**src/rtl/noc_pkg.sv**
```systemverilog
`default_nettype none
// ============================================================================
// Module      : noc_pkg
// Description : Shared flit-type encodings, widths and transmitter FSM states
//               for the router link transmitter.
// Revision    : 1.0  initial release
// ============================================================================
package noc_pkg;

    localparam int FLIT_W = 17;
    localparam int TYPE_W = 2;

    // Flit type lives in the two most significant bits of every flit.
    typedef enum logic [TYPE_W-1:0] {
        FLIT_SINGLE = 2'b00,   // head and tail in one flit
        FLIT_HEAD   = 2'b01,
        FLIT_BODY   = 2'b10,
        FLIT_TAIL   = 2'b11
    } flit_type_e;

    typedef enum logic [0:0] {
        TX_IDLE = 1'b0,
        TX_PKT  = 1'b1
    } tx_state_e;

endpackage : noc_pkg
`default_nettype wire

```
**src/rtl/link_tx_if.sv**
```systemverilog
`default_nettype none
// ============================================================================
// Module      : link_tx_if
// Description : Bundle of the upstream (local output register) handshake and
//               the downstream link signals of a router output port.
//   up_data_i  : flit presented by the local output register
//   up_valid_i : local register holds a valid flit
//   up_pop_o   : consume the current flit (send strobe)
//   tx_flit_o  : registered flit on the link
//   tx_valid_o : tx_flit_o valid this cycle
//   credit_i   : one pulse per downstream slot freed
//   Modport slave is the transmitter; master is its environment.
// Revision    : 1.0  initial release
// ============================================================================
interface link_tx_if #(
    parameter int DATA_WIDTH = 17
);
    logic [DATA_WIDTH-1:0] up_data_i;
    logic                  up_valid_i;
    logic                  up_pop_o;
    logic [DATA_WIDTH-1:0] tx_flit_o;
    logic                  tx_valid_o;
    logic                  credit_i;

    modport slave (
        input  up_data_i,
        input  up_valid_i,
        input  credit_i,
        output up_pop_o,
        output tx_flit_o,
        output tx_valid_o
    );

    modport master (
        output up_data_i,
        output up_valid_i,
        output credit_i,
        input  up_pop_o,
        input  tx_flit_o,
        input  tx_valid_o
    );
endinterface : link_tx_if
`default_nettype wire

```
**src/rtl/credit_counter.sv**
```systemverilog
`default_nettype none
// ============================================================================
// Module      : credit_counter
// Description : Saturating up/down credit counter. Resets to BUF_DEPTH
//               (all downstream slots free). dec consumes one credit, inc
//               returns one; both together leave the count unchanged.
//               A return while already full saturates and pulses overflow.
//   clk, rst   : clock, synchronous active-high reset
//   dec        : a flit was forwarded this cycle
//   inc        : a downstream slot was freed this cycle
//   count      : current credit count
//   overflow   : single-cycle pulse on an over-return
// Revision    : 1.0  initial release
// ============================================================================
module credit_counter #(
    parameter int BUF_DEPTH = 4,
    parameter int CNT_W     = $clog2(BUF_DEPTH + 1)
) (
    input  wire logic             clk,
    input  wire logic             rst,
    input  wire logic             dec,
    input  wire logic             inc,
    output logic      [CNT_W-1:0] count,
    output logic                  overflow
);

    localparam logic [CNT_W-1:0] MAX_CNT = CNT_W'(BUF_DEPTH);

    logic [CNT_W-1:0] count_q;

    always_ff @(posedge clk) begin
        if (rst) begin
            count_q <= MAX_CNT;
        end else if (dec && !inc) begin
            // Callers only decrement with a nonzero count.
            count_q <= count_q - 1'b1;
        end else if (inc && !dec && (count_q != MAX_CNT)) begin
            count_q <= count_q + 1'b1;
        end
    end

    assign count    = count_q;
    assign overflow = !rst && inc && !dec && (count_q == MAX_CNT);

endmodule : credit_counter
`default_nettype wire

```
**src/rtl/link_tx.sv**
```systemverilog
`default_nettype none
// ============================================================================
// Module      : link_tx
// Description : Output-side transmitter of a router port. Pulls flits from
//               the local output register, enforces head/body/tail framing,
//               tracks downstream credits and registers flits onto the link.
//   clk, rst   : clock, synchronous active-high reset
//   lnk        : upstream handshake + link signals (link_tx_if.slave)
//   credits_o  : current credit count
//   busy_o     : a packet is in progress
//   err_o      : sticky protocol/credit error, cleared only by reset
// Revision    : 1.0  initial release
// ============================================================================
module link_tx
    import noc_pkg::*;
#(
    parameter int DATA_WIDTH = FLIT_W,
    parameter int BUF_DEPTH  = 4,
    parameter int CNT_W      = $clog2(BUF_DEPTH + 1)
) (
    input  wire logic             clk,
    input  wire logic             rst,
    link_tx_if.slave              lnk,
    output logic      [CNT_W-1:0] credits_o,
    output logic                  busy_o,
    output logic                  err_o
);

    tx_state_e             state;
    tx_state_e             state_next;
    flit_type_e            flit_type;
    logic                  can_send;
    logic                  forward;
    logic                  proto_err;
    logic                  overflow;
    logic [CNT_W-1:0]      credits;
    logic [DATA_WIDTH-1:0] tx_flit;
    logic                  tx_valid;
    logic                  err;

    assign flit_type = flit_type_e'(lnk.up_data_i[DATA_WIDTH-1 -: TYPE_W]);

    // Uses the registered count: a credit arriving at zero enables a pop
    // only from the following cycle.
    assign can_send     = lnk.up_valid_i && (credits != '0) && !rst;
    assign lnk.up_pop_o = can_send;

    always_ff @(posedge clk) begin
        if (rst) begin
            state <= TX_IDLE;
        end else begin
            state <= state_next;
        end
    end

    // Popped flits that break framing in IDLE are dropped: popped but not
    // forwarded, so they cost no credit. Out-of-place HEAD/SINGLE in PKT are
    // still forwarded and restart framing.
    always_comb begin
        state_next = state;
        forward    = 1'b0;
        proto_err  = 1'b0;
        if (can_send) begin
            case (state)
                TX_IDLE: begin
                    case (flit_type)
                        FLIT_SINGLE: forward = 1'b1;
                        FLIT_HEAD: begin
                            forward    = 1'b1;
                            state_next = TX_PKT;
                        end
                        default: proto_err = 1'b1;
                    endcase
                end
                TX_PKT: begin
                    forward = 1'b1;
                    case (flit_type)
                        FLIT_BODY:   state_next = TX_PKT;
                        FLIT_TAIL:   state_next = TX_IDLE;
                        FLIT_HEAD: begin
                            proto_err  = 1'b1;
                            state_next = TX_PKT;
                        end
                        default: begin
                            proto_err  = 1'b1;
                            state_next = TX_IDLE;
                        end
                    endcase
                end
                default: state_next = TX_IDLE;
            endcase
        end
    end

    credit_counter #(
        .BUF_DEPTH (BUF_DEPTH),
        .CNT_W     (CNT_W)
    ) u_credit_counter (
        .clk      (clk),
        .rst      (rst),
        .dec      (forward),
        .inc      (lnk.credit_i),
        .count    (credits),
        .overflow (overflow)
    );

    // Link output register; the flit holds its last value when idle.
    always_ff @(posedge clk) begin
        if (rst) begin
            tx_flit  <= '0;
            tx_valid <= 1'b0;
            err      <= 1'b0;
        end else begin
            tx_valid <= forward;
            if (forward) begin
                tx_flit <= lnk.up_data_i;
            end
            if (proto_err || overflow) begin
                err <= 1'b1;
            end
        end
    end

    assign lnk.tx_flit_o  = tx_flit;
    assign lnk.tx_valid_o = tx_valid;
    assign credits_o      = credits;
    assign busy_o         = (state == TX_PKT);
    assign err_o          = err;

endmodule : link_tx
`default_nettype wire

```
**src/flat_wrapper.sv**
```systemverilog
// flat-port wrapper written by rule: the top's interface ports become plain ports
module link_tx_flat import noc_pkg::*;
#(
    parameter int DATA_WIDTH = FLIT_W,
    parameter int BUF_DEPTH  = 4,
    parameter int CNT_W      = $clog2(BUF_DEPTH + 1)
)
  (clk, rst, credits_o, busy_o, err_o, lnk_up_data_i, lnk_up_valid_i, lnk_credit_i, lnk_up_pop_o, lnk_tx_flit_o, lnk_tx_valid_o);
  link_tx_if #(.DATA_WIDTH(DATA_WIDTH)) lnk_i ();
  input  wire logic clk;
  input  wire logic rst;
  output logic      [CNT_W-1:0] credits_o;
  output logic busy_o;
  output logic err_o;
  input wire logic [$bits(lnk_i.up_data_i)-1:0] lnk_up_data_i;
  input wire logic [$bits(lnk_i.up_valid_i)-1:0] lnk_up_valid_i;
  input wire logic [$bits(lnk_i.credit_i)-1:0] lnk_credit_i;
  output wire logic [$bits(lnk_i.up_pop_o)-1:0] lnk_up_pop_o;
  output wire logic [$bits(lnk_i.tx_flit_o)-1:0] lnk_tx_flit_o;
  output wire logic [$bits(lnk_i.tx_valid_o)-1:0] lnk_tx_valid_o;
  assign lnk_i.up_data_i = lnk_up_data_i;
  assign lnk_i.up_valid_i = lnk_up_valid_i;
  assign lnk_i.credit_i = lnk_credit_i;
  assign lnk_up_pop_o = lnk_i.up_pop_o;
  assign lnk_tx_flit_o = lnk_i.tx_flit_o;
  assign lnk_tx_valid_o = lnk_i.tx_valid_o;
  link_tx #(.DATA_WIDTH(DATA_WIDTH), .BUF_DEPTH(BUF_DEPTH), .CNT_W(CNT_W)) u_core (.clk(clk), .rst(rst), .lnk(lnk_i), .credits_o(credits_o), .busy_o(busy_o), .err_o(err_o));
endmodule
```
**config.mk**
```make
export PLATFORM = ihp-sg13g2
export DESIGN_NAME = link_tx_flat
export DESIGN_NICKNAME = d
export VERILOG_FILES = /design/src/rtl/noc_pkg.sv /design/src/rtl/link_tx_if.sv /design/src/rtl/credit_counter.sv /design/src/rtl/link_tx.sv /design/src/flat_wrapper.sv
export SDC_FILE = /design/constraint.sdc
export NUM_CORES = 1
export LEC_CHECK = 0
export BUFFER_PORTS_ARGS = -buffer_cell sg13g2_buf_4
export CAP_MARGIN = 15
export CORE_MARGIN = 20
export CORE_UTILIZATION = 40
export CTS_CLUSTER_DIAMETER = 50
export CTS_CLUSTER_SIZE = 6
export DETAILED_ROUTE_END_ITERATION = 8
export PLACE_DENSITY = 0.67
export RECOVER_POWER = 25
export REMOVE_ABC_BUFFERS = 1
export SETUP_SLACK_MARGIN = 0.05
export SLEW_MARGIN = 10
export SYNTH_ARGS = -nofsm -noshare
export SYNTH_HDL_FRONTEND = slang
export SYNTH_SLANG_ARGS = --single-unit
```
**constraint.sdc**
```tcl
create_clock -name clk -period 2.9 [get_ports clk]
set_input_delay 0.29 -clock clk [delete_from_list [all_inputs] [get_ports clk]]
set_output_delay 0.29 -clock clk [all_outputs]
set_load 0.01 [all_outputs]
```
==> PnR_summary.wiki, run 1 <==
{| class="wikitable"
! Metric !! Value
|-
| Outcome || finished clean
|-
| Share of the cycle needed by the critical path after routing || 0.461
|-
| I/O Pins || 45
|-
| Path category of the worst min-delay check || in2reg
|-
| Post-detailed-routing wire length || 4280 um
|-
| R2R Setup Slk || 1560 ps
|-
| Global-route wire length before repair || 6700 um
|-
| Detailed placer's ending HPWL || 3560 um
|-
| Length of the first detailed-routing pass in iterations || 4
|-
| Post-synth cell types || 22
|-
| Tap cells || 0
|-
| Routed length on Metal2 || 2660 um
|-
| Number of buffers added by the clock tree synthesis step || 5
|-
| Hold-fix buffers, CTS || 0
|-
| Vias in the first global route || 1006
|-
| Startpoint type of the worst setup path || flip-flop
|-
| Width of the chip || 111 um
|-
| Final net count || 214
|-
| Hold path startpoint || lnk_up_data_i[5]
|-
| Min cycle time layout || 1340 ps
|-
| Endpoint with the worst hold slack || u_core.lnk.tx_flit_o[5]
|-
| Metal3 layer wire length in the routed design || 1520 um
|-
| Endpoints failing setup || 0
|-
| Buffer cell driving the clock tree root || buf_4
|-
| Clock Sink Count || 23
|-
| Number of rows created at floorplan || 18
|-
| Number of vias in the routed layout || 952
|-
| Ys Warns || 1
|-
| Actual slew at the worst max-slew pin || 297 ps
|-
| Reg2reg path depth || 6
|-
| Beginning of the worst register-to-register path || u_core.u_credit_counter.count[2]
|-
| Drt drc || 0
|-
| CP required || 2960 ps
|-
| Crit end category || flip-flop
|-
| Most Frequent Cell on Critical Path || buf_1
|-
| Max Buffers Root-to-Sink || 2
|-
| Number of antenna violations at the first check in global routing || 0
|-
| Number of setup buffers added after CTS || 0
|-
| Global route overflow || 0
|-
| #FFs+latches synth || 23
|-
| Top fanout value on the critical path || 8
|-
| Area of the placeable core || 4800 um^2
|-
| Clk slew on worst S/H paths || 40 ps
|-
| Number of instances in the placed design || 186
|-
| Fraction of final layout cells sized beyond drive strength 1 || 0.208
|-
| Count of inserted antenna diode cells || 0
|-
| Fraction of power spent switching nets || 0.167
|-
| Data arrival time of the critical path || 1400 ps
|-
| Syn Area/Cell || 17.2 um^2
|-
| Starting utilization of the core area || 0.420
|-
| Clock power frac || 0.198
|-
| Fin. max-slew vios || 0
|-
| Count of cells along the worst hold path || 3
|-
| Average vias per placed instance || 4.96
|-
| Critical-path cell list || or3_1, nand3_1, buf_1, buf_1, nand2_1, a21oi_1
|-
| Worst clock skew || 1.86 ps
|-
| Kind of critical path || reg2reg
|-
| Share of synthesized area occupied by flip-flops and latches || 0.559
|-
| GRT Resource Usage Total || 0.0507
|-
| Cell taking the most area after synthesis || dfrbpq_1
|-
| Fin. Hold Viols || 0
|-
| RSZ-0062 raised after global routing || no
|-
| Total of buffers placed on input and output ports || 44
|-
| Final Non-Filler Cells || 192
|-
| Peak supply drop || 2.46 mV
|-
| Share of power burned in registers || 0.676
|-
| Comb power frac || 0.126
|-
| Destination of the worst register-to-register timing path || u_core.lnk.tx_flit_o[14]
|-
| Clock tree from TritonCTS || done
|-
| Die ar. || 12300 um^2
|-
| Area share of the largest cell type after synthesis || 0.559
|-
| Post-cts sizing count || 0
|-
| Maximum level of the CTS H-tree || 2
|-
| Area contributors post-synth || dfrbpq_1 (56%), nand2_1 (12%), a21oi_1 (9.0%), mux2_1 (5.4%), buf_8 (2.3%)
|-
| Sum of Metal4 wire segment lengths after detailed routing || 107 um
|-
| Remaining max-slew budget at the tightest pin || 0.881
|-
| ANT nets after route || 0
|-
| Maximum single-stage delay on the critical path || 270 ps
|-
| Pins over their fanout limit || 0
|-
| Clk Latency, worst-skew pair || 190 ps
|-
| Net Switching || 0.000112 W
|-
| Die H || 111 um
|-
| Syn Inst Count || 117
|-
| TNS Setup || 0 ps
|-
| Final Wtd Congestion || 0.517
|-
| Synth Cell Area || 2010 um^2
|-
| Slowest cell on the critical path || nand3_1
|-
| Max Clock Freq || 748 MHz
|-
| Areal power density over the cells || 235 nW/um^2
|-
| Post-DR wirelength/cell || 22.3 um
|-
| Cell-internal power || 0.000558 W
|-
| Number of violations reported at the end of detailed-routing iteration 0 || 27
|-
| Max Cap Viol || 0
|-
| Leakage dissipation || 136 nW
|-
| Layout overhead on the synthesized area || 41.8%
|-
| Pin count of the biggest net entering global routing || 9
|}
==> cell usage after synthesis <==
cell type / n
tiehi: 1
and4_1: 1
nor2b_1: 2
nor2b_2: 1
buf_2: 1
buf_1: 2
mux2_1: 6
or2_1: 2
nand2b_1: 4
buf_4: 1
buf_8: 2
a21oi_1: 20
dfrbpq_1: 23
nand2_1: 34
inv_1: 2
or3_1: 1
xor2_1: 1
nor2_1: 5
nand3_1: 3
nor3_1: 3
a22oi_1: 1
inv_8: 1
==> worst max-delay path, delay by kind of cell, from the launching register on <==
family | cells | cell delay, ps
flip-flops | 1 | 250
buffers and inverters | 2 | 390
AO/OA/AOI/OAI | 1 | 80
AND/OR/NAND/NOR | 3 | 490
==> per-layer routing <==
| metal | GRT usage | part of all wire |
|---|---|---|
| Metal2 | 0.149 | 0.62 |
| Metal3 | 0.0651 | 0.35 |
| Metal4 | 0 | 0.025 |
| Metal5 | 0 | 0 |
==> worst max-delay path by stage <==
stage	from	end	slack, ps
after CTS	u_core.u_credit_counter.count[2]	u_core.lnk.tx_flit_o[14]	1540
after global routing	u_core.u_credit_counter.count[2]	u_core.lnk.tx_flit_o[1]	1470
after floorplan	u_core.u_credit_counter.count[0]	u_core.u_credit_counter.count[1]	1480
final	u_core.u_credit_counter.count[2]	u_core.lnk.tx_flit_o[14]	1560
after global placement	lnk_up_valid_i	u_core.lnk.tx_flit_o[8]	1560
after detailed placement	lnk_up_valid_i	u_core.lnk.tx_flit_o[14]	1500
==> registers in the layout, indices dropped and copies added (netlist names) <==
name,cells
u_core.lnk.tx_flit_o,17
u_core.u_credit_counter.count,3
u_core.busy_o,1
u_core.err_o,1
u_core.lnk.tx_valid_o,1
==> layout by cell type (no fill, tap or decap) <==
master / n
nor2b_1: 2
a22oi_1: 1
mux2_1: 6
nand3_1: 3
and4_1: 1
nor2_1: 5
inv_1: 3
nand2b_1: 4
nand2_1: 34
dlygate4sd2_1: 9
nor2b_2: 1
dfrbpq_1: 23
xor2_1: 1
or3_1: 1
or2_1: 2
buf_1: 11
tiehi: 23
inv_8: 1
buf_4: 38
a21oi_1: 20
nor3_1: 3
==> power groups by stage <==
stage	Clock (W)	Combinational [W]	Sequential, W
after floorplan	0	0.0000340	0.000463
after global routing	0.000146	0.0000932	0.000455
after detailed placement	0	0.0000864	0.000460
after global placement	0	0.0000854	0.000460
final	0.000133	0.0000843	0.000454
after CTS	0.000137	0.0000867	0.000454
==> final cells by class <==
type                       instances  area [um^2]
clock buffer                       5         72.6
clock inverter                     1         5.44
fill                             270         1950
inverter                           3         29.0
multi-input combinational         84          766
sequential                        23         1130
tie                               23          167
timing repair buffer              53          689
==> through the flow <==
step	worst slack, ps	hold WS [ps]	power (W)	util	instance area (um^2)
floorplan	1480	288	0.000497	-	2090
global placement	1560	279	0.000545	0.582	2790
detailed placement	1500	287	0.000546	0.582	2790
CTS	1540	264	0.000678	0.598	2870
global route	1470	259	0.000694	0.595	2860
finish	1560	269	0.000671	0.595	2860
==> logic make-up (layout without fill, tap and decap cells) <==
family | Yosys count | count (layout) | share of synthesized area
other cells | 1 | 23 | 0.00360
xor+xnor | 1 | 1 | 0.00721
compound gates | 21 | 21 | 0.0955
flops | 23 | 23 | 0.559
buf+inv | 9 | 62 | 0.0568
mux | 6 | 6 | 0.0541
simple gates | 56 | 56 | 0.223
Note: power is estimated with default switching activity, not from simulation.
==> run 2, diff against run 1 <==
==> constraint.sdc (replaced) <==
create_clock -name clk -period 1.4 [get_ports clk]
set_input_delay 0.14 -clock clk [delete_from_list [all_inputs] [get_ports clk]]
set_output_delay 0.14 -clock clk [all_outputs]
set_load 0.01 [all_outputs]
==> PnR_summary.wiki, run 2 (synthesized netlist as in run 1, its figures left out) <==
{| class="wikitable"
! Metric !! Value
|-
| Drt drc || 0
|-
| Fraction of final layout cells sized beyond drive strength 1 || 0.208
|-
| Number of setup buffers added after CTS || 0
|-
| Global route overflow || 0
|-
| Average vias per placed instance || 4.74
|-
| Kind of critical path || reg2reg
|-
| Post-detailed-routing wire length || 4020 um
|-
| Final net count || 214
|-
| Number of violations reported at the end of detailed-routing iteration 0 || 21
|-
| ANT nets after route || 0
|-
| Vias in the first global route || 981
|-
| Commonest cells after routing, fill and taps aside || buf_4 (38), nand2_1 (34), dfrbpq_1 (23), tiehi (23), a21oi_1 (20)
|-
| Outcome || finished clean
|-
| Max Clock Freq || 830 MHz
|-
| Starting utilization of the core area || 0.420
|-
| R2R Setup Slk || 200 ps
|-
| Startpoint type of the worst setup path || flip-flop
|-
| CP delay by family, top || simple AND/OR/NAND/NOR gates
|-
| Slowest cell on the critical path || nand3_1
|-
| Hold_ws || 112 ps
|-
| Max Buffers Root-to-Sink || 2
|-
| Max Cap Viol || 0
|-
| Tap cells || 0
|-
| Crit end category || flip-flop
|-
| Area of the placeable core || 4800 um^2
|-
| Path category of the worst min-delay check || in2reg
|-
| Data arrival time of the critical path || 1270 ps
|-
| Number of rows created at floorplan || 18
|-
| Final standard cell utilization of the core || 0.595
|-
| Net Switching || 0.000227 W
|-
| Clk slew on worst S/H paths || 40 ps
|-
| RSZ-0062 raised after global routing || no
|-
| Hold-fix buffers, CTS || 0
|-
| Clock Sink Count || 23
|-
| Maximum single-stage delay on the critical path || 250 ps
|-
| Most Frequent Cell on Critical Path || buf_1
|-
| Number of antenna violations at the first check in global routing || 0
|-
| Detailed placer's ending HPWL || 3410 um
|-
| Share of power burned in registers || 0.679
|-
| Layout overhead on the synthesized area || 41.8%
|-
| Flip-flop count of the largest register after layout || 17
|-
| Width of the chip || 111 um
|-
| Pin count of the biggest net entering global routing || 9
|-
| Cell-internal power || 0.00116 W
|-
| Die ar. || 12300 um^2
|-
| Most common cell after layout, fill and taps aside || buf_4
|-
| I/O Pins || 45
|-
| Clock tree from TritonCTS || done
|-
| Fraction of power spent switching nets || 0.164
|-
| Clock power frac || 0.195
|-
| Length of the first detailed-routing pass in iterations || 4
|-
| Critical-path cell list || or3_1, nand3_1, buf_1, buf_1, nand2_1, a21oi_1
|-
| Actual slew at the worst max-slew pin || 268 ps
|-
| Post-DR wirelength/cell || 21.0 um
|-
| Die H || 111 um
|-
| Number of vias in the routed layout || 910
|-
| Post-cts sizing count || 0
|-
| Buffer cell driving the clock tree root || buf_4
|-
| Fin. max-slew vios || 0
|-
| Critical path buffers and inverters || 2
|-
| Clk Latency, worst-skew pair || 190 ps
|-
| Fin. Hold Viols || 0
|-
| Share of the cycle needed by the critical path after routing || 0.860
|-
| Total of buffers placed on input and output ports || 44
|-
| Count of inserted antenna diode cells || 0
|-
| Peak supply drop || 6.47 mV
|-
| Filler cell count || 269
|-
| Worst clock skew || 1.71 ps
|-
| Number of buffers added by the clock tree synthesis step || 5
|-
| Endpoints failing setup || 0
|-
| Areal power density over the cells || 485 nW/um^2
|-
| Min cycle time layout || 1200 ps
|-
| Maximum level of the CTS H-tree || 2
|-
| Global-route wire length before repair || 6460 um
|-
| Final Wtd Congestion || 0.517
|-
| Top fanout value on the critical path || 8
|-
| Remaining max-slew budget at the tightest pin || 0.893
|-
| GRT Resource Usage Total || 0.0489
|-
| Pins over their fanout limit || 0
|-
| Leakage dissipation || 137 nW
|-
| CP required || 1470 ps
|-
| Comb power frac || 0.126
|}
## run 2: worst paths after layout
check / from / endpoint / depth (start not counted)
worst max-delay path: u_core.u_credit_counter.count[2] / u_core.lnk.tx_flit_o[5] / 6
worst min-delay path: rst / u_core.lnk.tx_flit_o[8] / 2
worst max register to register: u_core.u_credit_counter.count[2] / u_core.lnk.tx_flit_o[5] / 6
worst min register to register: u_core.lnk.tx_flit_o[16] / u_core.lnk.tx_flit_o[16] / 2
## run 2: layout make-up
class	count	area, um^2	share of cell area
sequential	23	1130	0.395
tie	23	167	0.0584
multi-input combinational	84	766	0.268
timing repair buffer	53	689	0.241
inverter	3	29.0	0.0102
clock buffer	5	72.6	0.0254
clock inverter	1	5.44	0.00191
## run 2: per-layer routing
metal / part of all wire / routed length, um / vias up / track usage
Metal3: 0.35 / 1390 / 4 / 0.0619
Metal5: 0 / 0 / - / 0
Metal1: - / - / 533 / -
Metal4: 0.0012 / 5 / 0 / 0
Metal2: 0.65 / 2620 / 373 / 0.145
## run 2: power by group through the flow
stage / Combinational (W) / Clock, W / Sequential (W)
detailed placement: 0.000179 / 0 / 0.000952
CTS: 0.000180 / 0.000282 / 0.000941
finish: 0.000175 / 0.000270 / 0.000940
global placement: 0.000178 / 0 / 0.000952
global route: 0.000193 / 0.000306 / 0.000941
floorplan: 0.0000704 / 0 / 0.000959
## run 2: stage by stage
stage | worst slack, ps | instances | total power [W] | cell area (um^2) | setup TNS, ps
2_1_floorplan | -19.1 | 133 | 0.00103 | 2090 | -38.2
3_3_place_gp | 236 | 186 | 0.00113 | 2790 | 0
3_5_place_dp | 202 | 186 | 0.00113 | 2790 | 0
4_1_cts | 186 | 192 | 0.00140 | 2870 | 0
5_1_grt | 92.2 | 192 | 0.00144 | 2860 | 0
6_report | 196 | 192 | 0.00138 | 2860 | 0
